`src/rtl/instr_fetch_pkg.sv`:
```
// Shared core definitions: instruction encoding and the fetch FSM state type.
package instr_fetch_pkg;

  localparam int unsigned REG_IDX_W = 5;
  localparam int unsigned OP_W      = 2;

  // Instruction field bit positions (LSB of each field) for a 32-bit word
  localparam int unsigned OP_LSB    = 30;
  localparam int unsigned RD_LSB    = 25;
  localparam int unsigned RS1_LSB   = 20;
  localparam int unsigned RS2_LSB   = 15;
  localparam int unsigned PAD_W     = 15;

  typedef enum logic [OP_W-1:0] {
    OP_ADD = 2'b00,
    OP_SUB = 2'b01,
    OP_2   = 2'b10
  } op_t;

  typedef struct packed {
    op_t                  op;
    logic [REG_IDX_W-1:0] rd;
    logic [REG_IDX_W-1:0] rs1;
    logic [REG_IDX_W-1:0] rs2;
    logic [PAD_W-1:0]     pad;
  } instr_t;

  typedef enum logic [1:0] {
    ST_IDLE = 2'd0,
    ST_RUN  = 2'd1,
    ST_DONE = 2'd2
  } state_t;

  function automatic instr_t make_instr(op_t op, logic [REG_IDX_W-1:0] rd,
                                        logic [REG_IDX_W-1:0] rs1,
                                        logic [REG_IDX_W-1:0] rs2);
    instr_t w;
    w.op  = op;
    w.rd  = rd;
    w.rs1 = rs1;
    w.rs2 = rs2;
    w.pad = '0;
    return w;
  endfunction

endpackage

```
`src/rtl/instr_fetch_prog_mem.sv`:
```
// Program memory: synchronous write, combinational read, contents survive reset.
module prog_mem #(
  parameter int unsigned DEPTH = 16,
  parameter int unsigned WIDTH = 32,
  localparam int unsigned AW   = $clog2(DEPTH)
) (
  input  logic             clk,
  input  logic             wr_en,
  input  logic [AW-1:0]    wr_addr,
  input  logic [WIDTH-1:0] wr_data,
  input  logic [AW-1:0]    rd_addr,
  output logic [WIDTH-1:0] rd_data
);

  logic [WIDTH-1:0] mem [DEPTH];

  always_ff @(posedge clk) begin
    if (wr_en) mem[wr_addr] <= wr_data;
  end

  assign rd_data = mem[rd_addr];

endmodule

```
`src/rtl/instr_fetch.sv`:
```
// Instruction fetch: loads a program, then issues len words to the core over a valid/ready link.
module instr_fetch
  import instr_fetch_pkg::*;
#(
  parameter int unsigned PROG_DEPTH  = 16,
  parameter int unsigned INSTR_WIDTH = 32,
  localparam int unsigned AW         = $clog2(PROG_DEPTH)
) (
  input  logic                   i_CLK,
  input  logic                   i_RST,
  input  logic                   i_wr_en,
  input  logic [AW-1:0]          i_wr_addr,
  input  logic [INSTR_WIDTH-1:0] i_wr_data,
  input  logic                   i_start,
  input  logic [AW:0]            i_len,
  output logic [INSTR_WIDTH-1:0] o_instr,
  output logic                   o_valid,
  input  logic                   i_ready,
  output logic                   o_busy,
  output logic                   o_done,
  output logic [AW-1:0]          o_pc
);

  state_t                 state, state_n;
  logic [INSTR_WIDTH-1:0] instr, instr_n;
  logic                   valid, valid_n;
  logic                   busy, busy_n;
  logic                   done, done_n;
  logic [AW-1:0]          pc, pc_n;
  logic [AW:0]            cnt, cnt_n;
  logic [AW:0]            len_q, len_n;

  logic [AW:0]            len_clamped;
  logic                   mem_we;
  logic [AW-1:0]          rd_addr;
  logic [INSTR_WIDTH-1:0] rd_data;
  logic [INSTR_WIDTH-1:0] first_word;

  assign len_clamped = (i_len > (AW+1)'(PROG_DEPTH)) ? (AW+1)'(PROG_DEPTH) : i_len;
  assign mem_we      = i_wr_en && (state == ST_IDLE);
  assign rd_addr     = (state == ST_IDLE) ? '0 : AW'(pc + AW'(1));
  // A write to word 0 on the start edge must be visible to the first issued word
  assign first_word  = (mem_we && (i_wr_addr == '0)) ? i_wr_data : rd_data;

  prog_mem #(
    .DEPTH (PROG_DEPTH),
    .WIDTH (INSTR_WIDTH)
  ) u_prog_mem (
    .clk     (i_CLK),
    .wr_en   (mem_we),
    .wr_addr (i_wr_addr),
    .wr_data (i_wr_data),
    .rd_addr (rd_addr),
    .rd_data (rd_data)
  );

  // State and output registers
  always_ff @(posedge i_CLK or posedge i_RST) begin
    if (i_RST) begin
      state <= ST_IDLE;
      instr <= '0;
      valid <= 1'b0;
      busy  <= 1'b0;
      done  <= 1'b0;
      pc    <= '0;
      cnt   <= '0;
      len_q <= '0;
    end else begin
      state <= state_n;
      instr <= instr_n;
      valid <= valid_n;
      busy  <= busy_n;
      done  <= done_n;
      pc    <= pc_n;
      cnt   <= cnt_n;
      len_q <= len_n;
    end
  end

  // Next-state and next-output logic
  always_comb begin
    state_n = state;
    instr_n = instr;
    valid_n = valid;
    pc_n    = pc;
    cnt_n   = cnt;
    len_n   = len_q;
    unique case (state)
      ST_IDLE: begin
        if (i_start) begin
          len_n = len_clamped;
          cnt_n = '0;
          pc_n  = '0;
          if (len_clamped == '0) begin
            state_n = ST_DONE;
          end else begin
            state_n = ST_RUN;
            instr_n = first_word;
            valid_n = 1'b1;
          end
        end
      end
      ST_RUN: begin
        if (valid && i_ready) begin
          cnt_n = (AW+1)'(cnt + (AW+1)'(1));
          if (cnt_n == len_q) begin
            valid_n = 1'b0;
            state_n = ST_DONE;
          end else begin
            instr_n = rd_data;
            pc_n    = AW'(pc + AW'(1));
          end
        end
      end
      ST_DONE: state_n = ST_IDLE;
      default: state_n = ST_IDLE;
    endcase
    done_n = (state_n == ST_DONE);
    busy_n = (state_n != ST_IDLE);
  end

  assign o_instr = instr;
  assign o_valid = valid;
  assign o_busy  = busy;
  assign o_done  = done;
  assign o_pc    = pc;

endmodule

```
`config.mk`:
```
export PLATFORM = ihp-sg13g2
export DESIGN_NAME = instr_fetch
export DESIGN_NICKNAME = d
export VERILOG_FILES = /design/src/rtl/instr_fetch_pkg.sv /design/src/rtl/instr_fetch_prog_mem.sv /design/src/rtl/instr_fetch.sv
export SDC_FILE = /design/constraint.sdc
export NUM_CORES = 1
export LEC_CHECK = 0
export ABC_AREA = 1
export BUFFER_PORTS_ARGS = -buffer_cell sg13g2_buf_2
export CAP_MARGIN = 20
export CELL_PAD_IN_SITES_DETAIL_PLACEMENT = 1
export CELL_PAD_IN_SITES_GLOBAL_PLACEMENT = 2
export CORE_MARGIN = 24
export CORE_UTILIZATION = 45
export CTS_CLUSTER_DIAMETER = 60
export DETAILED_ROUTE_END_ITERATION = 10
export GPL_ROUTABILITY_DRIVEN = 0
export GPL_TIMING_DRIVEN = 0
export PLACE_DENSITY_LB_ADDON = 0.1
export SLEW_MARGIN = 10
export SYNTH_ARGS = -nofsm -noshare
export SYNTH_HDL_FRONTEND = slang
export SYNTH_SLANG_ARGS = --single-unit
```
`constraint.sdc`:
```
create_clock -name i_CLK -period 2.8 [get_ports i_CLK]
set_input_delay 0.56 -clock i_CLK [delete_from_list [all_inputs] [get_ports i_CLK]]
set_output_delay 0.56 -clock i_CLK [all_outputs]
set_load 0.05 [all_outputs]
```
After elaboration in Yosys (flattened, before gate mapping):

Memory sizes are Yosys's and may differ from the RTL's.
Cells that the tools add are included.

* register bits after elaboration: 51
* memory bits (writable): 512
* bits of input ports: 46
* output and inout port bits: 39
* logic and storage cells: 60
* memories: 1

Memory list
* u_prog_mem.mem: depth 16, width 32, rd ports 1, clocked after memory_dff 0, wr ports 1, line instr_fetch_prog_mem.sv:15 `logic [WIDTH-1:0] mem [DEPTH];`

* $add $sub $neg: 2
* order comparisons: 1
* eq/ne operators: 8
* mux-type cells: 27
* reductions and logical operators: 13

Operators by type and width (count)
* $mux 32: 5
* $pmux 32 s2: 1
* $mux 4: 4
* $mux 5: 3
* $ne 2x2->1 const B: 5
* $pmux 5 s2: 1
* $reduce_and 5->1: 2
* $mux 2: 4
* $pmux 4 s2: 1
* $mux 1: 6
* $add 5x1->5 const B: 1
* $eq 5x5->1: 1
* $gt 5x5->1 const B: 1
* $logic_not 5->1: 1
* $add 4x1->4 const B: 1
* $logic_not 4->1: 1
* $pmux 2 s2: 1
* $reduce_and 4->1: 1
* $reduce_bool 2->1: 2
* $logic_and 1x1->1: 3
* $reduce_and 3->1: 1
* $eq 2x1->1 const B: 1
* $eq 2x2->1 const B: 1
* $logic_not 2->1: 1
* other kinds (2): 2

Depth between registers and ports, before layout:

Gate-level depths: netlist (run 1).

* depth in word-level cells: 7
* gate-level depth with buffers: 17
* depth with buffers taken out: 13

Modules after synthesis:

A second synthesis (run 1) with hierarchy kept.

* cell total of the unflattened synthesis: 3328
* area, all modules: 53982.0 µm²

Modules (own cells, without submodules)
* prog_mem: instances 1, cells an instance 3025, area each 48820.1 µm², seq. area each 25082.3 µm²
* instr_fetch: instances 1, cells an instance 303, area each 5161.9 µm², seq. area each 2449.4 µm²

Worst setup path before layout (run 1):

No wires, ideal clock.

* kind: register to register
* start: register pc[1], in the netlist o_pc[1]
* end: register instr[1], in the netlist o_instr[1]
* setup time: 0.122 ns
* data arrival time: 1.328 ns
* data required time: 2.678 ns
* slack: 1.351 ns
* stages on the path, launching flop included: 16
* buffers on the path: 5
* period minus slack after synthesis: 1.449 ns
* path through: dfrbpq_1 nand3_1 buf_4 nand2_2 buf_8 nor2_2 buf_8 buf_16 buf_8 nand2b_1 nand3_1 nand2_1 nand3_1 nand2_1 nand2_1 a21oi_2

* cells in the longest elaborated chain, start to end: 7
* elaborated cells between the ends (all ways): 9
* classes of those cells: add/sub: 1; mux: 7; memory: 1

RTL lines
* start, declared: line instr_fetch.sv:29 `logic [AW-1:0] pc, pc_n;`
* start signal, assigned: line instr_fetch.sv:74 `pc <= pc_n;`
* $add 4x1->4 (*): line instr_fetch.sv:41 `assign rd_addr = (state == ST_IDLE) ? '0 : AW'(pc + AW'(1));`
* $mux 4 (*): line instr_fetch.sv:41
* $mem_v2 16x32 (*)
* $mux 32: line instr_fetch.sv:43 `assign first_word = (mem_we && (i_wr_addr == '0)) ? i_wr_data : rd_data;`
* $mux 32: line instr_fetch.sv:94 `if (len_clamped == '0) begin`
* $mux 32: line instr_fetch.sv:90 `if (i_start) begin`
* $pmux 32 s2 (*): line instr_fetch.sv:88 `unique case (state)`
* end signal, assigned: line instr_fetch.sv:70 `instr <= instr_n;`
* end, declared: line instr_fetch.sv:25 `logic [INSTR_WIDTH-1:0] instr, instr_n;`

Every way passes the cells marked *; elsewhere a longest branch is shown, timed or not. The select of a mux whose other input is x is not followed.
A chain may end at the register's enable or synchronous reset.

==> flow_summary.json, run 1 <==
{
  "cap_violations": 0,
  "cts_root_buffer": "buf_16",
  "skew_ps": 7.81,
  "finalCriticalPeriod_ps": 2630,
  "crit_path_end_kind": "flop",
  "hp-class": "reg2reg",
  "fin_crit_sh_pct": 94.1,
  "clock_latency_ps": 350,
  "hold_viol": 0,
  "drt-initial-drc-count": 2152,
  "synth_cells": 3388,
  "tns_ps": 0,
  "ctsLongestPathBuffers": 3,
  "power_mw": 39.4,
  "synth_warnings": 1,
  "cts-buffers-inserted": 104,
  "final_layout_size_suffix_gt1_share_pct": 13.8,
  "worstPathArrival_ps": 2850,
  "cts.sinks": 562,
  "path_class": "reg2reg",
  "cp.required_ps": 3010,
  "die_x_um": 390,
  "antenna_found_initial": 2,
  "grt_max_degree": 17,
  "htreeDepth": 4,
  "rsz0062_at_grt": "false",
  "avgSynthCellArea_um2": 15.5,
  "wl_mm": 182,
  "whs_ps": 284,
  "dp_hpwl_mm": 147,
  "grt_use_total_pct": 15.3,
  "status": "finished with violations",
  "via_count": 26975,
  "grt_pass1_wl_mm": 248,
  "cp-start-kind": "flop",
  "area_growth_pct": 23.5,
  "seq_area_frac_synth_pct": 52.4,
  "first_pass_iters": 5,
  "drv_fanout": 1,
  "syn-cell-area_mm2": 0.0525,
  "vias_per_cell": 6.11,
  "ys_seq_elements": 562,
  "tap-cell-count": 0,
  "diodes": 0,
  "slew_headroom_pct": 78.8,
  "max_stage_delay_ps": 430,
  "detailedPlace.worstSlack_ps": -387,
  "path_clk_slew_ps": 20,
  "die_h_um": 390,
  "postCtsSetupBuffers": 0,
  "cp_cell_sequence": "nor2_2, inv_4, buf_4, buf_1, nor4_2, nand2_1, buf_4, buf_1, buf_4, buf_1, nand2_1, o21ai_1",
  "layout.nets": 4405,
  "yosys-top-cells-area": "dfrbpq_1 52%, nand2_1 11%, o21ai_1 8.8%",
  "drc": 0,
  "violations": "fanout limit",
  "io_buffers": 82,
  "grt_pass1_vias": 26709,
  "setup_viol": 0,
  "worst_slack_ps": 166,
  "leakage_nw": 3110,
  "initial_utilization_pct": 45.8,
  "tightestPinTransition_ps": 531,
  "p_per_area_mw_per_mm2": 607,
  "overflow": 0,
  "cts_tree": "built",
  "dieArea_mm2": 0.152,
  "core_mm2": 0.115,
  "fmax_ghz": 0.380,
  "irDropWorstVdd_mv": 21.1,
  "io_pins": 85,
  "wl_per_cell_um": 41.2,
  "yosysTopAreaCell": "dfrbpq_1",
  "drv_slew": 0,
  "netlist-cell-type-count": 28,
  "ant_nets": 0,
  "rows": 89,
  "regToRegSetupSlack_ps": 170,
  "critPathSlowestCell": "nor4_2",
  "synth.top_cell.area_share_pct": 52.4,
  "cp_max_fo": 8
}
==> repair_timing <==
action	in CTS	in global routing
endpoints found under the setup margin	30	25
hold buffers	0	0
resized for setup	12	19
pin swaps	0	2
==> cell usage in the layout (no fill, tap or decap) <==
cell / Yosys / routed
a21o_1: 32 / 32
a21oi_1: 183 / 183
a21oi_2: 30 / 30
and2_1: 1 / 1
buf_1: 50 / 293
buf_16: 8 / 126
buf_2: 65 / 174
buf_4: 121 / 123
buf_8: 31 / 39
dfrbpq_1: 562 / 562
inv_1: 207 / 218
inv_16: 1 / 1
inv_2: 1 / 18
inv_4: 2 / 12
nand2_1: 780 / 780
nand2_2: 12 / 12
nand2b_1: 290 / 290
nand2b_2: 1 / 1
nand3_1: 185 / 185
nand4_1: 32 / 32
nor2_1: 199 / 199
nor2_2: 68 / 68
nor2b_1: 6 / 6
nor3_1: 1 / 1
nor4_2: 4 / 4
o21ai_1: 510 / 510
tiehi: 1 / 512
xnor2_1: 5 / 5
==> kinds of logic after synthesis <==
kind of cell / count (synthesis) / share of synthesized area [%]
other: 1 / 0.0138
AOI/OAI and AO/OA: 755 / 13.6
and+or+nand+nor: 1579 / 24.4
xor gates and xnor gates: 5 / 0.138
buffers and inverters: 486 / 9.50
DFF: 562 / 52.4
==> state kept, by name, indices dropped and copies added, names as in the netlist, 4 cells and up <==
| register | count |
|---|---|
| o_pc | 4 |
| u_prog_mem.mem | 512 |
| len_q | 5 |
| cnt | 5 |
| o_instr | 32 |
==> report_power, final <==
| group | switching [mW] | total, mW | internal [mW] |
|---|---|---|---|
| registers | 1.01 | 15.6 | 14.6 |
| clock network | 3.00 | 9.40 | 6.39 |
| logic | 9.65 | 14.3 | 4.69 |
| total | 13.7 | 39.4 | 25.7 |
==> worst max-delay path, delay by kind of cell (launching register included) <==
kind | cells | cell delay (ps)
buffers and inverters | 7 | 1240
DFF | 1 | 220
and+or+nand+nor | 4 | 980
AOI/OAI and AO/OA | 1 | 60
==> synth_stat cells, drive strengths merged <==
master,instances
a21o,32
a21oi,213
and2,1
buf,275
dfrbpq,562
inv,211
nand2,792
nand2b,291
nand3,185
nand4,32
nor2,267
nor2b,6
nor3,1
nor4,4
o21ai,510
tiehi,1
xnor2,5
==> path summary, 6_finish.rpt <==
kind | startpoint | endpoint | cells after the start
setup / recovery | o_done | u_prog_mem.mem[4][22] | 12
hold / removal | u_prog_mem.mem[4][9] | u_prog_mem.mem[4][9] | 2
setup reg to reg | o_done | u_prog_mem.mem[4][22] | 12
hold reg to reg | u_prog_mem.mem[4][9] | u_prog_mem.mem[4][9] | 2
max in group asynchronous | i_RST | cnt[3] | 6
min in group asynchronous | i_RST | o_instr[18] | 3
==> through the flow <==
stage / util (%) / cell area, um2 / cells
finish: 56.5 / 64900 / 4417
global route: 56.5 / 64900 / 4417
CTS: 56.5 / 64800 / 4417
detailed placement: 51.4 / 59000 / 4253
global placement: 49.6 / 57000 / 3981
floorplan: - / 56300 / 3899
==> layer usage <==
metal	global-route usage [%]	wire length [um]
Metal2	36.0	86100
Metal3	24.0	79400
Metal4	2.34	15900
Metal5	0.153	695
==> area by class of cell <==
class	instances	area (um2)
Clock inverter	38	292
Inverter	211	1190
Tie cell	512	3720
Buffer	275	3800
Fill cell	7744	49900
Sequential cell	562	27500
Clock buffer	126	5540
Timing Repair Buffer	354	2780
Multi-Input combinational cell	2339	20000
Note: power is estimated with default switching activity, not from simulation.
==> inputs of run 2 (changes only) <==
Settings changed: GPL_ROUTABILITY_DRIVEN 0 to not set, SETUP_SLACK_MARGIN set to 0.3.
==> run 2 against run 1 <==
The run still ends with fanout limit unresolved. Fmax grew 9.8%. Via count is essentially flat. Critical path depth rose by 5. Largest power group unchanged. Register-to-register slack improved by 240 ps. Non-clock buffer count up 2.
==> flow_summary.json, run 2 (synthesis gave the netlist of run 1 again) <==
{
  "cp_top_family": "buffers and inverters",
  "p_clk_share_pct": 23.8,
  "antenna_found_initial": 1,
  "clock_latency_ps": 350,
  "largest_register_ffs": 512,
  "worst-path-stages": 17,
  "crit_path_end_kind": "flop",
  "cp_max_fo": 8,
  "cp.required_ps": 3030,
  "hold_viol": 0,
  "switching_share_pct": 34.7,
  "drc": 0,
  "grt_pass1_wl_mm": 248,
  "area_growth_pct": 23.7,
  "dpl_cell_area_mm2": 0.0590,
  "cp_cell_sequence": "nand3_1, buf_4, buf_4, nand3_1, buf_8, buf_2, buf_8, buf_4, buf_4, buf_2, nand2b_1, nand3_1, nand2_1, nand3_1, nand2_1, nand2_1, a21oi_2",
  "p_per_area_mw_per_mm2": 607,
  "fin_area_mm2": 0.0650,
  "switchingPower_mw": 13.7,
  "worstPathArrival_ps": 2620,
  "grt_util_metal2_pct": 36.0,
  "tightestPinTransition_ps": 533,
  "final_layout_size_suffix_gt1_share_pct": 14.4,
  "skew_ps": 7.16,
  "slew_headroom_pct": 78.7,
  "largest-register": "u_prog_mem.mem",
  "cp_num_buf_inv": 8,
  "io_pins": 85,
  "cts_tree": "built",
  "cts-buffers-inserted": 104,
  "cp-start-kind": "flop",
  "dieArea_mm2": 0.152,
  "intPower_mw": 25.8,
  "hold_depth": 2,
  "dp_cells": 4253,
  "drv_slew": 0,
  "ant_nets": 0,
  "io_buffers": 82,
  "cap_violations": 0,
  "routabilityCongestion": 0.508,
  "ctsLongestPathBuffers": 3,
  "fin_crit_sh_pct": 85.6,
  "r2r_cells": 17,
  "violations": "fanout limit",
  "power_mw": 39.5,
  "grt_use_total_pct": 15.3,
  "tap-cell-count": 0,
  "via_count": 26958,
  "irDropWorstVdd_mv": 21.1,
  "wl_per_cell_um": 41.3,
  "finalCriticalPeriod_ps": 2400,
  "fmax_ghz": 0.417,
  "drt-initial-drc-count": 2135,
  "hp-class": "reg2reg",
  "multi_input_area_mm2": 0.0200,
  "instances_no_fill": 4419,
  "path_class": "reg2reg",
  "vias_per_cell": 6.10,
  "core_mm2": 0.115,
  "initial_utilization_pct": 45.8,
  "fillers": 7744,
  "power_frac_seq_pct": 39.6,
  "status": "finished with violations",
  "die_x_um": 390,
  "grt_max_degree": 17,
  "grt_pass1_vias": 26742,
  "grt.metal3_usage_pct": 24.0,
  "first_pass_iters": 5,
  "leakage_nw": 3110,
  "drv_fanout": 1,
  "layout_commonest_cell": "nand2_1",
  "max_stage_delay_ps": 230,
  "layout.nets": 4407,
  "rows": 89,
  "cts_root_buffer": "buf_16",
  "dp_hpwl_mm": 147,
  "htreeDepth": 4,
  "overflow": 0,
  "die_h_um": 390,
  "metal4_usage_pct": 2.34,
  "path_clk_slew_ps": 20,
  "grt_busiest_layer": "Metal2",
  "wl_mm": 182,
  "rsz0062_at_grt": "true",
  "diodes": 0,
  "postCtsHoldBufs": 0,
  "p_comb_share_pct": 36.6,
  "critPathSlowestCell": "nand2b_1",
  "final_core_util_pct": 56.6,
  "whs_ps": 284,
  "cts.sinks": 562,
  "setup_viol": 0,
  "layout_common_cells": "779 x nand2_1, 560 x dfrbpq_1, 512 x tiehi, 510 x o21ai_1, 289 x nand2b_1",
  "layout.area.seq_mm2": 0.0275
}
==> run 2: cell count changes in the layout (fill, tap and decap cells not counted), sizes merged <==
cell,before,now
buf,755,757
==> run 2: layout make-up <==
type,instances,area share [%]
timing repair buffer,356,4.44
sequential,562,42.4
clock buffer,126,8.53
buffer,275,5.85
clock inverter,38,0.450
tie,512,5.72
inverter,211,1.83
multi-input combinational,2339,30.8
==> run 2: layer usage <==
metal | up-vias | share of wire (%) | routed length (um)
Metal5 | - | 0.35 | 643
Metal4 | 38 | 7.8 | 14200
Metal3 | 1020 | 44 | 79600
Metal2 | 13017 | 48 | 88000
Metal1 | 12883 | - | -
==> run 2: stage by stage <==
stage	TNS [ps]	worst slack, ps
global placement	0	585
detailed placement	-5460	-387
finish	0	402
floorplan	0	1160
CTS	0	324
global route	0	285
==> run 2: final timing paths <==
kind                                      startpoint                    to  slack, ps
worst max-delay path                         o_pc[1]           o_instr[14]        400
worst min-delay path            u_prog_mem.mem[3][0]  u_prog_mem.mem[3][0]        280
worst max register to register               o_pc[1]           o_instr[14]        400
worst min register to register  u_prog_mem.mem[3][0]  u_prog_mem.mem[3][0]        280
max in group asynchronous                      i_RST                cnt[3]       1370
min in group asynchronous                      i_RST               o_pc[1]        650
==> run 2: power by group through the flow <==
| stage | combinational (mW) | clock (mW) | sequential [mW] |
|---|---|---|---|
| after CTS | 14.2 | 9.36 | 15.6 |
| after global routing | 15.6 | 9.67 | 15.8 |
| after floorplan | 7.66 | 0 | 15.7 |
| final | 14.4 | 9.40 | 15.6 |
| after detailed placement | 14.1 | 0 | 15.7 |
| after global placement | 12.8 | 0 | 15.6 |
==> run 2: timing repair <==
action                     in CTS  in global routing
gates cloned                    0                  0
setup buffers                   1                  1
resized for setup              40                 25
pin swaps                       5                  5
setup endpoints to repair      53                 39
==> run 2: tightest hold or removal path: stages, from the launching register on <==
cell and delay (ps):
dfrbpq_1 170, nand2_1 40, o21ai_1 40
==> inputs of run 3 (changes only) <==
Settings changed: ABC_AREA 1 to not set, CORE_UTILIZATION 45 to 49, HOLD_SLACK_MARGIN set to 0.1.
==> run 3 against run 2 <==
The run still ends with fanout limit unresolved. Flip-flop and latch count did not move. Sequential share of layout area rose by 0.80 points. Die area fell by 8.0%. Largest cell class unchanged. Largest power group unchanged. Highest routed layer unchanged.
==> flow_summary.json, run 3 <==
{
  "violations": "fanout limit",
  "cts_tree": "built",
  "fin_area_mm2": 0.0638,
  "status": "finished with violations",
  "largest_register_ffs": 512,
  "multi_input_area_mm2": 0.0204,
  "yosys-top-cells-area": "dfrbpq_1 53%, mux2_1 21%, o21ai_1 3.5%",
  "synth.top_cell.area_share_pct": 53.0,
  "tightestPinTransition_ps": 632,
  "drt-initial-drc-count": 2260,
  "intPower_mw": 17.4,
  "tap-cell-count": 0,
  "drv_fanout": 1,
  "fin_crit_sh_pct": 89.6,
  "netlist-cell-type-count": 39,
  "wl_per_cell_um": 53.1,
  "grt_pass1_vias": 23899,
  "rows": 85,
  "fmax_ghz": 0.399,
  "hp-class": "reg2reg",
  "fillers": 6218,
  "ctsLongestPathBuffers": 3,
  "leakage_nw": 2690,
  "synth_xor_area_share_pct": 0.335,
  "synthSimpleGateAreaFrac_pct": 8.80,
  "cts-buffers-inserted": 101,
  "switchingPower_mw": 3.46,
  "irDropWorstVdd_mv": 16.7,
  "vias_per_cell": 6.94,
  "antenna_found_initial": 2,
  "p_clk_share_pct": 44.7,
  "postCtsHoldBufs": 0,
  "dp_hpwl_mm": 143,
  "die_h_um": 374,
  "cp.required_ps": 3030,
  "ant_nets": 0,
  "via_count": 23964,
  "slew_headroom_pct": 74.8,
  "overflow": 0,
  "worstPathArrival_ps": 2740,
  "clock_latency_ps": 360,
  "wl_metal3_mm": 83.0,
  "power_frac_seq_pct": 52.0,
  "skew_ps": 15.2,
  "syn-cell-area_mm2": 0.0520,
  "routabilityCongestion": 0.493,
  "cp-start-kind": "flop",
  "synth_warnings": 1,
  "synthFlopType": "dfrbpq_1",
  "finalCriticalPeriod_ps": 2510,
  "synth_common_cells": "591 x mux2_1, 562 x dfrbpq_1, 203 x o21ai_1, 155 x nand2_1, 104 x a21oi_1",
  "ys_seq_elements": 562,
  "grt_max_degree": 17,
  "dr_wl_metal4_mm": 17.4,
  "io_pins": 85,
  "area_growth_pct": 22.7,
  "synth_comb_area_leader": "multiplexers",
  "htreeDepth": 4,
  "die_x_um": 374,
  "whs_ps": 282,
  "grt_use_total_pct": 16.9,
  "setup_viol": 0,
  "synthMuxAreaShare_pct": 21.0,
  "layout.area.seq_mm2": 0.0275,
  "cts_root_buffer": "buf_16",
  "drv_slew": 0,
  "initial_utilization_pct": 49.7,
  "drc": 0,
  "yosysMostFrequentCell": "mux2_1",
  "crit_path_end_kind": "flop",
  "final_core_util_pct": 61.0,
  "p_comb_share_pct": 3.3,
  "largest-register": "u_prog_mem.mem",
  "grt_pass1_wl_mm": 244,
  "cap_violations": 0,
  "layout_common_cells": "591 x mux2_1, 562 x dfrbpq_1, 512 x tiehi, 238 x buf_1, 203 x o21ai_1",
  "synth_cells": 2515,
  "first_pass_iters": 5,
  "core_mm2": 0.105,
  "top_layer_used": "Metal5",
  "final_layout_size_suffix_gt1_share_pct": 13.9,
  "seq_area_frac_synth_pct": 53.0,
  "dieArea_mm2": 0.140,
  "hold_viol": 0,
  "wl_mm": 183,
  "path_class": "reg2reg",
  "io_buffers": 46,
  "layout.nets": 3443,
  "synth-compound-area-share_pct": 9.21,
  "yosysTopAreaCell": "dfrbpq_1",
  "p_per_area_mw_per_mm2": 327,
  "cts.sinks": 562,
  "dpl_cell_area_mm2": 0.0577,
  "layout_commonest_cell": "mux2_1",
  "wl_metal2_mm": 82.0,
  "switching_share_pct": 16.6,
  "rsz0062_at_grt": "true",
  "avgSynthCellArea_um2": 20.7,
  "cp_max_fo": 8,
  "path_clk_slew_ps": 20
}
[run 3: cell types whose count changed after synthesis, sizes merged, moves of 23 or more]
cell,delta
nor3,+23
inv,-142
or2,+40
a221oi,+91
a21o,-24
nand2,-636
mux2,+591
nand3,-143
a22oi,+52
nor2,-183
nand2b,-219
o21ai,-307
a21oi,-108
[run 3: cell families after synthesis]
kind of cell / count (synthesis)
muxes: 596
other: 1
DFF: 562
buffers and inverters: 361
and+or+nand+nor: 524
xor gates and xnor gates: 12
AOI/OAI and AO/OA: 459
[run 3: cell type report]
| type | instances | area share (%) |
|---|---|---|
| diodes | 1 | 0.00854 |
| plain buffers | 292 | 5.72 |
| clock buffers | 127 | 8.73 |
| clock inverters | 29 | 0.313 |
| inverters | 69 | 0.592 |
| multi-input cells | 1591 | 32.1 |
| flip-flops and latches | 562 | 43.2 |
| tie cells | 512 | 5.83 |
| repair buffers | 268 | 3.56 |
[run 3: worst max-delay path, stage by stage, from the launching register on]
cell      delay (ps)
dfrbpq_1         200
buf_8            100
buf_8             70
buf_2            150
buf_8            120
buf_2            180
buf_8            130
buf_4            150
buf_4            170
buf_4            190
o21ai_1          120
a22oi_1          110
nand3_1          120
a221oi_1         380
mux2_1           190
[run 3: power by group through the flow]
| stage | sequential, mW | clock, mW | combinational [mW] |
|---|---|---|---|
| final | 10.8 | 9.33 | 0.690 |
| after floorplan | 10.9 | 0 | 0.344 |
| after global placement | 10.9 | 0 | 0.563 |
| after CTS | 10.8 | 9.28 | 0.644 |
| after global routing | 10.8 | 9.58 | 0.725 |
| after detailed placement | 10.9 | 0 | 0.636 |
[run 3: layer usage]
layer / vias to the layer above / track usage, %
Metal1: 10654 / -
Metal4: 61 / 3.55
Metal2: 11943 / 37.4
Metal3: 1306 / 27.7
Metal5: - / 0.0735
[run 3: path summary, 6_finish.rpt]
path	slack [ps]	from	depth (start not counted)	end
setup / recovery	290	o_pc[2]	14	o_instr[14]
hold / removal	280	o_instr[25]	2	o_instr[25]
setup reg to reg	290	o_pc[2]	14	o_instr[14]
hold reg to reg	280	o_instr[25]	2	o_instr[25]
max in group asynchronous	840	i_RST	7	o_valid
min in group asynchronous	760	i_RST	3	o_instr[30]
[run 3: metrics by stage]
| stage | setup TNS, ps | worst slack (ps) | power [mW] | std cells |
|---|---|---|---|---|
| 6_report | 0 | 291 | 20.9 | 3451 |
| 5_1_grt | 0 | 215 | 21.1 | 3450 |
| 4_1_cts | 0 | 304 | 20.8 | 3448 |
| 3_5_place_dp | -7680 | -396 | 11.6 | 3291 |
| 3_3_place_gp | 0 | 322 | 11.5 | 3072 |
| 2_1_floorplan | 0 | 1160 | 11.3 | 3026 |
[run 3: timing repair]
item                                    4_1_cts  5_1_grt
endpoints found under the setup margin       52       68
pin swaps                                     4        6
setup buffers                                 1        2
cloned                                        0        0
gates resized for setup                      60       42
